**src/rtl/reg_file_mp.sv**
```systemverilog
`default_nettype none
// ============================================================================
//  Module      : reg_file_mp
//  Description : Parametrised multi-read-port register file with optional
//                write-to-read bypass, optional hardwired-zero R0, a
//                per-register busy scoreboard for hazard detection and a
//                sequential scrub engine that zeroes one entry per cycle.
//  Revision    : 1.0 - initial release
// ============================================================================
module reg_file_mp #(
    parameter int WIDTH   = 32,
    parameter int ADDR_W  = 4,
    parameter int NRD     = 2,
    parameter int BYPASS  = 1,
    parameter int ZERO_R0 = 0
) (
    input  logic                  CLK,
    input  logic                  C,
    input  logic [NRD*ADDR_W-1:0] RA,
    output logic [NRD*WIDTH-1:0]  BusR,
    output logic [NRD-1:0]        BusyR,
    input  logic [ADDR_W-1:0]     RW,
    input  logic                  RegW,
    input  logic [WIDTH-1:0]      BusW,
    input  logic                  Issue,
    input  logic [ADDR_W-1:0]     IRd,
    input  logic                  Scrub,
    output logic                  Ready,
    output logic                  Done
);

    localparam int                DEPTH    = 2 ** ADDR_W;
    localparam logic [ADDR_W-1:0] LAST_IDX = ADDR_W'(DEPTH - 1);

    typedef enum logic [0:0] {
        ST_IDLE  = 1'b0,
        ST_SCRUB = 1'b1
    } state_t;

    state_t              state_q, state_d;
    logic [ADDR_W-1:0]   cnt_q, cnt_d;
    logic [DEPTH-1:0]    busy_q, busy_d;
    logic [WIDTH-1:0]    mem_q [DEPTH];

    logic                w_idle;
    logic                w_wr_en;
    logic                w_iss_en;

    // Writes and issues are only honoured in IDLE; with ZERO_R0 any access
    // targeting register 0 is silently discarded.
    assign w_idle   = (state_q == ST_IDLE);
    assign w_wr_en  = w_idle && RegW  && !((ZERO_R0 != 0) && (RW  == '0));
    assign w_iss_en = w_idle && Issue && !((ZERO_R0 != 0) && (IRd == '0));

    // Control state, scrub counter and scoreboard; reset overrides everything.
    always_ff @(posedge CLK) begin
        if (!C) begin
            state_q <= ST_IDLE;
            cnt_q   <= '0;
            busy_q  <= '0;
        end else begin
            state_q <= state_d;
            cnt_q   <= cnt_d;
            busy_q  <= busy_d;
        end
    end

    // Next-state logic for the IDLE/SCRUB machine plus the Ready/Done flags.
    always_comb begin
        state_d = state_q;
        cnt_d   = cnt_q;
        Ready   = 1'b0;
        Done    = 1'b0;
        case (state_q)
            ST_IDLE: begin
                Ready = 1'b1;
                if (Scrub) begin
                    state_d = ST_SCRUB;
                    cnt_d   = '0;
                end
            end
            ST_SCRUB: begin
                // Compare before incrementing so the index never leaves range.
                if (cnt_q == LAST_IDX) begin
                    Done    = 1'b1;
                    state_d = ST_IDLE;
                    cnt_d   = '0;
                end else begin
                    cnt_d = cnt_q + 1'b1;
                end
            end
            default: begin
                state_d = ST_IDLE;
                cnt_d   = '0;
            end
        endcase
    end

    // Scoreboard update: clear on writeback, then set on issue so a new
    // producer to the same register stays outstanding.
    always_comb begin
        busy_d = busy_q;
        if (state_q == ST_SCRUB) begin
            busy_d[cnt_q] = 1'b0;
        end else begin
            if (RegW) begin
                busy_d[RW] = 1'b0;
            end
            if (w_iss_en) begin
                busy_d[IRd] = 1'b1;
            end
        end
        if (ZERO_R0 != 0) begin
            busy_d[0] = 1'b0;
        end
    end

    // Register array: reset clears all entries, scrub clears one per cycle.
    always_ff @(posedge CLK) begin
        if (!C) begin
            for (int i = 0; i < DEPTH; i++) begin
                mem_q[i] <= '0;
            end
        end else if (w_wr_en) begin
            mem_q[RW] <= BusW;
        end else if (state_q == ST_SCRUB) begin
            mem_q[cnt_q] <= '0;
        end
    end

    for (genvar k = 0; k < NRD; k++) begin : g_rd
        logic [ADDR_W-1:0] w_ra;
        logic [WIDTH-1:0]  w_data;
        logic              w_busy;

        assign w_ra = RA[k*ADDR_W +: ADDR_W];

        // Combinational read with optional forwarding of the in-flight write;
        // a forwarded write reports not-busy unless re-issued this same cycle.
        always_comb begin
            w_data = mem_q[w_ra];
            w_busy = busy_q[w_ra];
            if ((BYPASS != 0) && w_idle && RegW && (RW == w_ra)) begin
                w_data = BusW;
                w_busy = Issue && (IRd == w_ra);
            end
            if ((ZERO_R0 != 0) && (w_ra == '0)) begin
                w_data = '0;
                w_busy = 1'b0;
            end
        end

        assign BusR[k*WIDTH +: WIDTH] = w_data;
        assign BusyR[k]               = w_busy;
    end

endmodule
`default_nettype wire

```
**config.mk**
```make
export PLATFORM = ihp-sg13g2
export DESIGN_NAME = reg_file_mp
export DESIGN_NICKNAME = d
export VERILOG_FILES = /design/src/rtl/reg_file_mp.sv
export SDC_FILE = /design/constraint.sdc
export NUM_CORES = 1
export LEC_CHECK = 0
export ABC_CLOCK_PERIOD_IN_PS = 2300
export BUFFER_PORTS_ARGS = -buffer_cell sg13g2_buf_2
export CORE_MARGIN = 24
export CORE_UTILIZATION = 45
export DETAILED_ROUTE_END_ITERATION = 10
export GPL_ROUTABILITY_DRIVEN = 1
export GPL_TIMING_DRIVEN = 0
export SETUP_SLACK_MARGIN = 0.1
export SYNTH_ARGS = -nofsm -noshare
export SYNTH_HDL_FRONTEND = slang
export SYNTH_SLANG_ARGS = --single-unit
```
**constraint.sdc**
```tcl
create_clock -name CLK -period 2.3 [get_ports CLK]
set_input_delay 0.115 -clock CLK [delete_from_list [all_inputs] [get_ports CLK]]
set_output_delay 0.115 -clock CLK [all_outputs]
set_load 0.005 [all_outputs]
```
==> results of run 1 <==
==> registers in the layout, indices dropped and copies added, names as in the netlist <==
name	flops
busy_q	16
mem_q	512
state_q	1
cnt_q	4
==> Yosys cell counts, types with 15 or more instances <==
cell,instances
mux2_1,580
and2_1,548
dfrbpq_1,533
mux4_1,271
buf_2,125
a22oi_1,118
buf_1,105
nand2_1,81
buf_4,40
o21ai_1,35
buf_8,29
buf_16,25
a221oi_1,16
nand3_1,15
==> kinds of logic after synthesis <==
group	after synthesis	share of synthesized area (%)
other cells	1	0.0121
xor+xnor	16	0.389
compound gates	175	3.17
buf+inv	331	7.25
flops	533	43.7
mux	852	34.9
simple gates	704	10.5
==> how the worst min path moves through the flow <==
stage | startpoint | end | slack, ns | cells after the start
2_1_floorplan | Scrub | state_q$_SDFF_PN0_ | 0.28 | 2
3_3_place_gp | busy_q[14]$_SDFF_PN0_ | busy_q[14]$_SDFF_PN0_ | 0.31 | 2
3_5_place_dp | busy_q[14]$_SDFF_PN0_ | busy_q[14]$_SDFF_PN0_ | 0.31 | 2
4_1_cts | Scrub | state_q$_SDFF_PN0_ | 0.002 | 3
5_1_grt | Scrub | state_q$_SDFF_PN0_ | 0.03 | 3
6_report | Scrub | state_q$_SDFF_PN0_ | 0.07 | 3
==> worst register-to-register path: stages, from the launching register on <==
cell and delay [ns]:
dfrbpq_1 0.19, buf_8 0.09, nand2_1 0.04, buf_4 0.10, buf_2 0.20, buf_2 0.20, buf_1 0.30, and2_1 0.16
buf_2 0.13, buf_2 0.13, buf_1 0.22, mux2_1 0.17
==> stage by stage <==
stage                     worst slack, ns  hold slack, ns  cells
after global placement              0.540           0.308   3248
after global routing               0.0790          0.0284   3587
after CTS                           0.102         0.00200   3587
after detailed placement           -0.311           0.314   3489
final                               0.125          0.0704   3587
after floorplan                      1.10           0.279   3144
==> layout by cell type (no fill, tap or decap), types with 3 or more instances in the layout <==
cell      instances
mux2_1          579
and2_1          548
dfrbpq_1        533
tiehi           533
buf_1           314
mux4_1          271
buf_2           253
buf_16          122
a22oi_1         118
nand2_1          81
buf_4            48
o21ai_1          35
buf_8            30
a221oi_1         16
nand3_1          15
nor2b_1          12
xor2_1           12
nor2_1           11
nand4_1           9
nand2b_1          7
inv_1             6
xnor2_1           4
a21oi_1           4
nor3_2            4
or2_1             4
nor3_1            3
nand3b_1          3
==> layout make-up <==
type	instances	area share [%]
timing repair buffer	345	3.92
sequential	533	36.9
clock buffer	98	6.25
tie	533	5.46
multi-input combinational	1747	41.4
inverter	7	0.0564
buffer	324	6.09
==> power breakdown <==
group	total, mW	switching, mW	internal, mW
Sequential	12.8	0.0751	12.8
Combinational	2.15	1.16	0.984
Clock	9.29	3.13	6.15
==> what timing repair did <==
action / 4_1_cts / 5_1_grt
endpoints found under the setup margin: 61 / 176
pin swaps: 0 / 0
gates resized for setup: 20 / 21
==> metal layers <==
metal,global-route usage (%),wire (um)
Metal2,32.1,87300
Metal3,22.2,82200
Metal4,1.53,13200
Metal5,0.0934,954
==> flow_metrics.env, run 1 <==
export IMPL_syn_area_per_cell_um2=22.9
export IMPL_drive_gt1_share_pct=12.9
export IMPL_p_per_area_nw_per_um2=343
export IMPL_cp_slowest_cell="buf_1"
export IMPL_fin_util_pct=54.1
export IMPL_synthTopCellsByArea="dfrbpq_1 44%, mux2_1 18%, mux4_1 17%"
export IMPL_r2r_start="state_q$_SDFF_PN0_"
export IMPL_yosysWarnings=1
export IMPL_drt_pass1_iterations=5
export IMPL_grt_start_max_net_pins=17
export IMPL_io_pins=121
export IMPL_required_ns=2.18
export IMPL_coreArea_um2=131000
export IMPL_cts_hold_fix_buffers=0
export IMPL_min_period_over_period_pct=94.6
export IMPL_remaining_drc_errors=0
export IMPL_syn_to_final_growth_pct=18.5
export IMPL_rows=95
export IMPL_synthesis_instances=2612
export IMPL_dp_hpwl_um=145000
export IMPL_grt_pass1_wl_um=248000
export IMPL_power_total_mw=24.3
export IMPL_synth_seq_cells=533
export IMPL_critPathTopFamily="buffers and inverters"
export IMPL_violations="max-fanout violations"
export IMPL_outcome="complete, but fails checks"
export IMPL_endpoint_kind="output pin"
export IMPL_crit_fanout=8
export IMPL_fillers=6798
export IMPL_cp_startpoint="RA[3]"
export IMPL_tightest_slew_ns=0.652
export IMPL_synth_cell_area_um2=59800
export IMPL_wl_per_cell_um=51.2
export IMPL_htree_levels=4
export IMPL_critPathBufInv=7
export IMPL_stdcell_area_um2=70800
export IMPL_grt_usage_pct=13.7
export IMPL_timing_final_crit_period_ns=2.18
export IMPL_clock_latency_ns=0.34
export IMPL_tritoncts="done"
export IMPL_cp_data_arrival_time_ns=2.06
export IMPL_vias_per_cell=7.14
export IMPL_seqCellArea_um2=26100
export IMPL_endpoint="BusR[20]"
export IMPL_place_gp_congestion=0.499
export IMPL_grt_pass1_vias=25400
export IMPL_clock_tree_root_cell="buf_16"
export IMPL_rsz0062_at_grt="yes"
export IMPL_diodes=0
export IMPL_synthFlopType="dfrbpq_1"
export IMPL_fp_dieW_um=412
export IMPL_path_cells="buf_4 > buf_2 > nor2b_1 > buf_2 > buf_2 > buf_2 > buf_1 > a22oi_1 > nand2_1 > mux2_1 > buf_2"
export IMPL_setup_violations=0
export IMPL_hold_viol_final=0
export IMPL_yosysTopAreaCell="dfrbpq_1"
export IMPL_multiInputGateArea_um2=29300
export IMPL_timing_rr_end="mem_q[3][1]$_SDFFCE_PN0P_"
export IMPL_start_util_pct=45.7
export IMPL_fin_skew_ns=0.0113
export IMPL_clkSlewWorstSetupHoldPaths_ns=0.03
export IMPL_nNetsFinal=3628
export IMPL_drtIter0Drc=2320
export IMPL_crit_top_cell="buf_2"
export IMPL_postCtsSetupBuffers=0
export IMPL_setup_tns_ns=0
export IMPL_fmax_mhz=460
export IMPL_clock_tree_buffer_depth=3
export IMPL_drv_fanout=1
export IMPL_die_area_um2=170000
export IMPL_worst_slew_margin_rel_pct=74.0
export IMPL_hold_path_class="input port to flop"
export IMPL_ir_worst_vdd_v=0.00885
export IMPL_placed_cell_area_um2=66300
export IMPL_dieHeight_um=412
export IMPL_io_buffer_count=104
export IMPL_clock_sinks=533
export IMPL_cts_buffers=84
export IMPL_reg2reg_depth=11
export IMPL_p_leak_nw=4250
export IMPL_cp_start_kind="input port"
export IMPL_ant_nets=0
export IMPL_yosysTopAreaCellShare_pct=43.7
export IMPL_worst_path_stages=11
export IMPL_critPathKind="input port to output pin"
export IMPL_grt_overflow=0
export IMPL_drv_slew=0
export IMPL_antenna_found_initial=0
export IMPL_max_cap_violations=0
export IMPL_vias=25600
export IMPL_wl_um=184000
export IMPL_slowest_delay_ns=0.30
export IMPL_r2r_slack_ns=0.26
export IMPL_synth_cell_types=37
export IMPL_num_tap_cells=0
export IMPL_seq_area_frac_synth_pct=43.7
(Power assumes the default switching activity.)
==> run 2: changes to the inputs <==
Settings changed: CTS_BUF_LIST set to sg13g2_buf_4 sg13g2_buf_8, MAX_ROUTING_LAYER set to Metal4.
==> flow_metrics.env, run 2 (synthesized netlist as in run 1, its figures left out) <==
export IMPL_slowest_delay_ns=0.32
export IMPL_cp_data_arrival_time_ns=2.05
export IMPL_p_per_area_nw_per_um2=301
export IMPL_crit_top_cell="buf_2"
export IMPL_fp_dieW_um=412
export IMPL_final_common_cell="mux2_1"
export IMPL_largest_register_ffs=512
export IMPL_clkSlewWorstSetupHoldPaths_ns=0.03
export IMPL_fin_skew_ns=0.0101
export IMPL_cp_slowest_cell="mux4_1"
export IMPL_ir_worst_vdd_v=0.00523
export IMPL_worst_slew_margin_rel_pct=73.3
export IMPL_dp_slack_ns=-0.311
export IMPL_grt_usage_pct=18.8
export IMPL_hold_path_class="input port to flop"
export IMPL_clock_tree_buffer_depth=3
export IMPL_coreArea_um2=131000
export IMPL_drv_fanout=1
export IMPL_top_usage_layer="Metal2"
export IMPL_violations="max-fanout violations"
export IMPL_drtIter0Drc=2104
export IMPL_cts_buffers=84
export IMPL_clock_sinks=533
export IMPL_grt_use_metal3_pct=22.2
export IMPL_die_area_um2=170000
export IMPL_wl_per_cell_um=51.0
export IMPL_rows=95
export IMPL_io_buffer_count=104
export IMPL_required_ns=2.18
export IMPL_num_tap_cells=0
export IMPL_clock_latency_ns=0.40
export IMPL_max_cap_violations=0
export IMPL_syn_to_final_growth_pct=15.0
export IMPL_antenna_found_initial=0
export IMPL_crit_fanout=8
export IMPL_clock_tree_root_cell="buf_8"
export IMPL_vias_per_cell=7.10
export IMPL_nNetsFinal=3629
export IMPL_start_util_pct=45.7
export IMPL_drive_gt1_share_pct=12.9
export IMPL_htree_levels=4
export IMPL_fmax_mhz=461
export IMPL_dieHeight_um=412
export IMPL_drt_pass1_iterations=5
export IMPL_metal2_usage_pct=31.7
export IMPL_tritoncts="done"
export IMPL_grt_pass1_vias=25400
export IMPL_dp_hpwl_um=145000
export IMPL_tightest_slew_ns=0.670
export IMPL_timing_final_crit_period_ns=2.17
export IMPL_fin_util_pct=52.5
export IMPL_min_period_over_period_pct=94.3
export IMPL_hold_viol_final=0
export IMPL_reg_largest_list="mem_q x512, busy_q x16, cnt_q x4"
export IMPL_cp_start_kind="input port"
export IMPL_endpoint_kind="output pin"
export IMPL_rsz0062_at_grt="no"
export IMPL_setup_ws_ns=0.131
export IMPL_setup_violations=0
export IMPL_diodes=0
export IMPL_critPathTopFamily="buffers and inverters"
export IMPL_grt_use_metal4_pct=1.71
export IMPL_vias=25500
export IMPL_layout_common_cells="579 x mux2_1, 548 x and2_1, 533 x dfrbpq_1, 533 x tiehi, 316 x buf_1"
export IMPL_remaining_drc_errors=0
export IMPL_outcome="complete, but fails checks"
export IMPL_grt_start_max_net_pins=17
export IMPL_path_cells="buf_2 > buf_2 > buf_4 > buf_2 > buf_4 > buf_2 > mux4_1 > mux4_1 > mux2_2 > buf_2"
export IMPL_ant_nets=0
export IMPL_place_gp_congestion=0.617
export IMPL_critPathKind="input port to output pin"
export IMPL_grt_pass1_wl_um=248000
export IMPL_p_leak_nw=4300
export IMPL_critPathBufInv=7
export IMPL_top_register="mem_q"
export IMPL_drv_slew=0
export IMPL_postCtsSetupBuffers=0
export IMPL_wl_um=183000
export IMPL_io_pins=121
export IMPL_grt_overflow=0
==> run 2: cell count changes in the layout (fill, tap and decap cells not counted) <==
cell | before | now
inv_2 | 1 | 2
buf_1 | 314 | 316
buf_4 | 48 | 49
dlygate4sd3_1 | 0 | 1
buf_8 | 30 | 126
inv_1 | 6 | 7
buf_2 | 253 | 250
buf_16 | 122 | 25
nor2b_2 | 0 | 1
nor2b_1 | 12 | 11
==> run 2: worst reg2reg max path, delay by kind of cell (launching register included) <==
family | cells | stage delay, ns
buf+inv | 8 | 1.39
mux | 1 | 0.15
flops | 1 | 0.19
simple gates | 2 | 0.21
==> run 2: per-stage QoR <==
stage	std cells	power [mW]	hold WS, ns	instance area, um^2	setup TNS [ns]
after floorplan	3144	14.3	0.279	63600	0
after global placement	3248	14.8	0.308	64600	0
after detailed placement	3489	15.0	0.314	66300	-6.84
after CTS	3589	20.5	0.0508	68700	0
after global routing	3589	21.0	0.0505	68700	0
final	3589	20.7	0.100	68700	0
==> run 2: power breakdown <==
part	switching [mW]	total [mW]	internal, mW
Sequential	0.0747	12.8	12.7
Combinational	1.16	2.15	0.985
Clock	2.61	5.71	3.10
Total	3.84	20.7	16.8
==> run 2: what timing repair did <==
| item | in CTS | in global routing |
|---|---|---|
| endpoints found under the hold margin | 1 | 0 |
| hold buffers | 1 | 0 |
| endpoints found under the setup margin | 58 | 216 |
| gates resized for setup | 23 | 18 |
| cloned | 0 | 0 |
==> run 2: path summary, 6_finish.rpt <==
| kind | from | end | slack, ns | cells past startpoint |
|---|---|---|---|---|
| worst max register to register | state_q$_SDFF_PN0_ | mem_q[9][20]$_SDFFCE_PN0P_ | 0.25 | 11 |
| worst max-delay path | RA[2] | BusR[18] | 0.13 | 10 |
| worst min register to register | busy_q[14]$_SDFF_PN0_ | busy_q[14]$_SDFF_PN0_ | 0.32 | 2 |
| worst min-delay path | IRd[0] | busy_q[2]$_SDFF_PN0_ | 0.10 | 4 |
==> run 2: layer usage <==
metal | up-vias | wire (um)
Metal5 | - | 0
Metal4 | 0 | 13800
Metal3 | 1220 | 82900
Metal2 | 12700 | 86200
Metal1 | 11600 | -
==> run 2: final cells by class <==
type / count / area, um^2
tie: 533 / 3870
timing repair buffer: 346 / 2800
clock inverter: 2 / 12.7
inverter: 7 / 39.9
buffer: 324 / 4310
clock buffer: 97 / 2290
multi-input combinational: 1747 / 29300
fill: 7010 / 62100
sequential: 533 / 26100
==> run 3: changes to the inputs <==
Settings changed: CELL_PAD_IN_SITES_DETAIL_PLACEMENT set to 0, CELL_PAD_IN_SITES_GLOBAL_PLACEMENT set to 1, PLACE_DENSITY_LB_ADDON set to 0.1.
==> flow_metrics.env, run 3 (synthesized netlist as in run 1, its figures left out) <==
export IMPL_place_gp_congestion=0.612
export IMPL_clock_latency_ns=0.41
export IMPL_p_leak_nw=4300
export IMPL_fillers=7050
export IMPL_layout_common_cells="580 x mux2_1, 548 x and2_1, 533 x dfrbpq_1, 533 x tiehi, 310 x buf_1"
export IMPL_fin_skew_ns=0.0248
export IMPL_htree_levels=4
export IMPL_outcome="complete, but fails checks"
export IMPL_fp_dieW_um=412
export IMPL_dp_cells=3489
export IMPL_clock_tree_buffer_depth=3
export IMPL_wl_um=188000
export IMPL_cp_data_arrival_time_ns=2.06
export IMPL_dieHeight_um=412
export IMPL_clock_sinks=533
export IMPL_grt_start_max_net_pins=17
export IMPL_drive_gt1_share_pct=13.0
export IMPL_min_period_over_period_pct=94.5
export IMPL_clkSlewWorstSetupHoldPaths_ns=0.03
export IMPL_rows=95
export IMPL_power_total_mw=20.7
export IMPL_cts_buffers=84
export IMPL_start_util_pct=45.7
export IMPL_drt_pass1_iterations=5
export IMPL_ant_nets=0
export IMPL_drv_slew=0
export IMPL_vias=24700
export IMPL_io_buffer_count=104
export IMPL_drv_fanout=1
export IMPL_wl_per_cell_um=52.3
export IMPL_worst_slew_margin_rel_pct=74.3
export IMPL_drtIter0Drc=1733
export IMPL_dp_hpwl_um=148000
export IMPL_setup_violations=0
export IMPL_tightest_slew_ns=0.644
export IMPL_ir_worst_vdd_v=0.00502
export IMPL_io_pins=121
export IMPL_rsz0062_at_grt="no"
export IMPL_antenna_found_initial=1
export IMPL_grt_pass1_vias=25500
export IMPL_endpoint_kind="output pin"
export IMPL_timing_final_crit_period_ns=2.17
export IMPL_p_per_area_nw_per_um2=301
export IMPL_cp_slowest_cell="mux4_1"
export IMPL_final_cells=3590
export IMPL_grt_overflow=0
export IMPL_slowest_delay_ns=0.32
export IMPL_required_ns=2.18
export IMPL_path_cells="buf_2 > buf_2 > buf_4 > buf_2 > buf_4 > buf_2 > mux4_1 > mux4_1 > mux2_1 > buf_2"
export IMPL_num_tap_cells=0
export IMPL_syn_to_final_growth_pct=15.0
export IMPL_grt_usage_pct=19.4
export IMPL_fmax_mhz=460
export IMPL_die_area_um2=170000
export IMPL_diodes=0
export IMPL_clock_tree_root_cell="buf_8"
export IMPL_coreArea_um2=131000
export IMPL_tritoncts="done"
export IMPL_crit_fanout=8
export IMPL_cp_start_kind="input port"
export IMPL_grt_pass1_wl_um=254000
export IMPL_hold_viol_final=0
export IMPL_reg_largest_list="mem_q x512, busy_q x16, cnt_q x4"
export IMPL_nNetsFinal=3629
export IMPL_violations="max-fanout violations"
export IMPL_seqCellArea_um2=26100
export IMPL_largest_register_ffs=512
export IMPL_crit_top_cell="buf_2"
export IMPL_remaining_drc_errors=0
export IMPL_vias_per_cell=6.88
export IMPL_top_register="mem_q"
export IMPL_multiInputGateArea_um2=29300
export IMPL_critPathKind="input port to output pin"
export IMPL_final_common_cell="mux2_1"
export IMPL_max_cap_violations=0
export IMPL_hold_path_class="input port to flop"
[run 3: changes by cell type in the layout (fill, tap and decap cells not counted), sizes merged]
cell and delta:
inv +1
[run 3: power by group]
part,internal (mW),total (mW),switching [mW]
Clock,3.10,5.75,2.64
Combinational,0.985,2.16,1.18
Sequential,12.7,12.8,0.0724
[run 3: critical path, delay by kind of cell]
| family | cells | cell delay, ns |
|---|---|---|
| mux | 3 | 0.67 |
| buf+inv | 7 | 1.26 |
[run 3: worst paths after layout]
check | to | from | slack, ns | depth (start not counted)
hold reg to reg | busy_q[14]$_SDFF_PN0_ | busy_q[14]$_SDFF_PN0_ | 0.34 | 2
setup / recovery | BusR[31] | RA[2] | 0.13 | 10
setup reg to reg | mem_q[10][18]$_SDFFCE_PN0P_ | state_q$_SDFF_PN0_ | 0.26 | 11
hold / removal | mem_q[2][12]$_SDFFCE_PN0P_ | BusW[12] | 0.10 | 4
[run 3: area by class of cell]
class / count / area share, %
multi-input combinational: 1747 / 42.6
sequential: 533 / 38.0
buffer: 324 / 6.26
tie: 533 / 5.63
timing repair buffer: 346 / 4.08
clock buffer: 97 / 3.33
inverter: 7 / 0.0581
clock inverter: 3 / 0.0238
[run 3: what timing repair did]
| item | in CTS | in global routing |
|---|---|---|
| setup endpoints to repair | 121 | 50 |
| hold endpoints to repair | 4 | 0 |
| gates resized for setup | 26 | 17 |
| hold buffers | 1 | 0 |
| setup buffers | 0 | 0 |
| cloned | 0 | 0 |
[run 3: stage by stage]
step                cell area, um^2  setup TNS [ns]  hold slack, ns  setup slack (ns)  utilization (%)
floorplan                     63600               0           0.279              1.10                -
global placement              64600               0           0.305             0.486             49.3
detailed placement            66300           -9.48           0.323            -0.396             50.7
CTS                           68700               0          0.0487             0.105             52.5
global route                  68700               0         0.00136             0.101             52.5
finish                        68700               0           0.104             0.126             52.5
[run 3: per-layer routing]
layer	routed length, um	GRT usage, %
Metal2	91900	32.7
Metal3	87600	23.7
Metal4	8480	0.713
Metal5	0	-
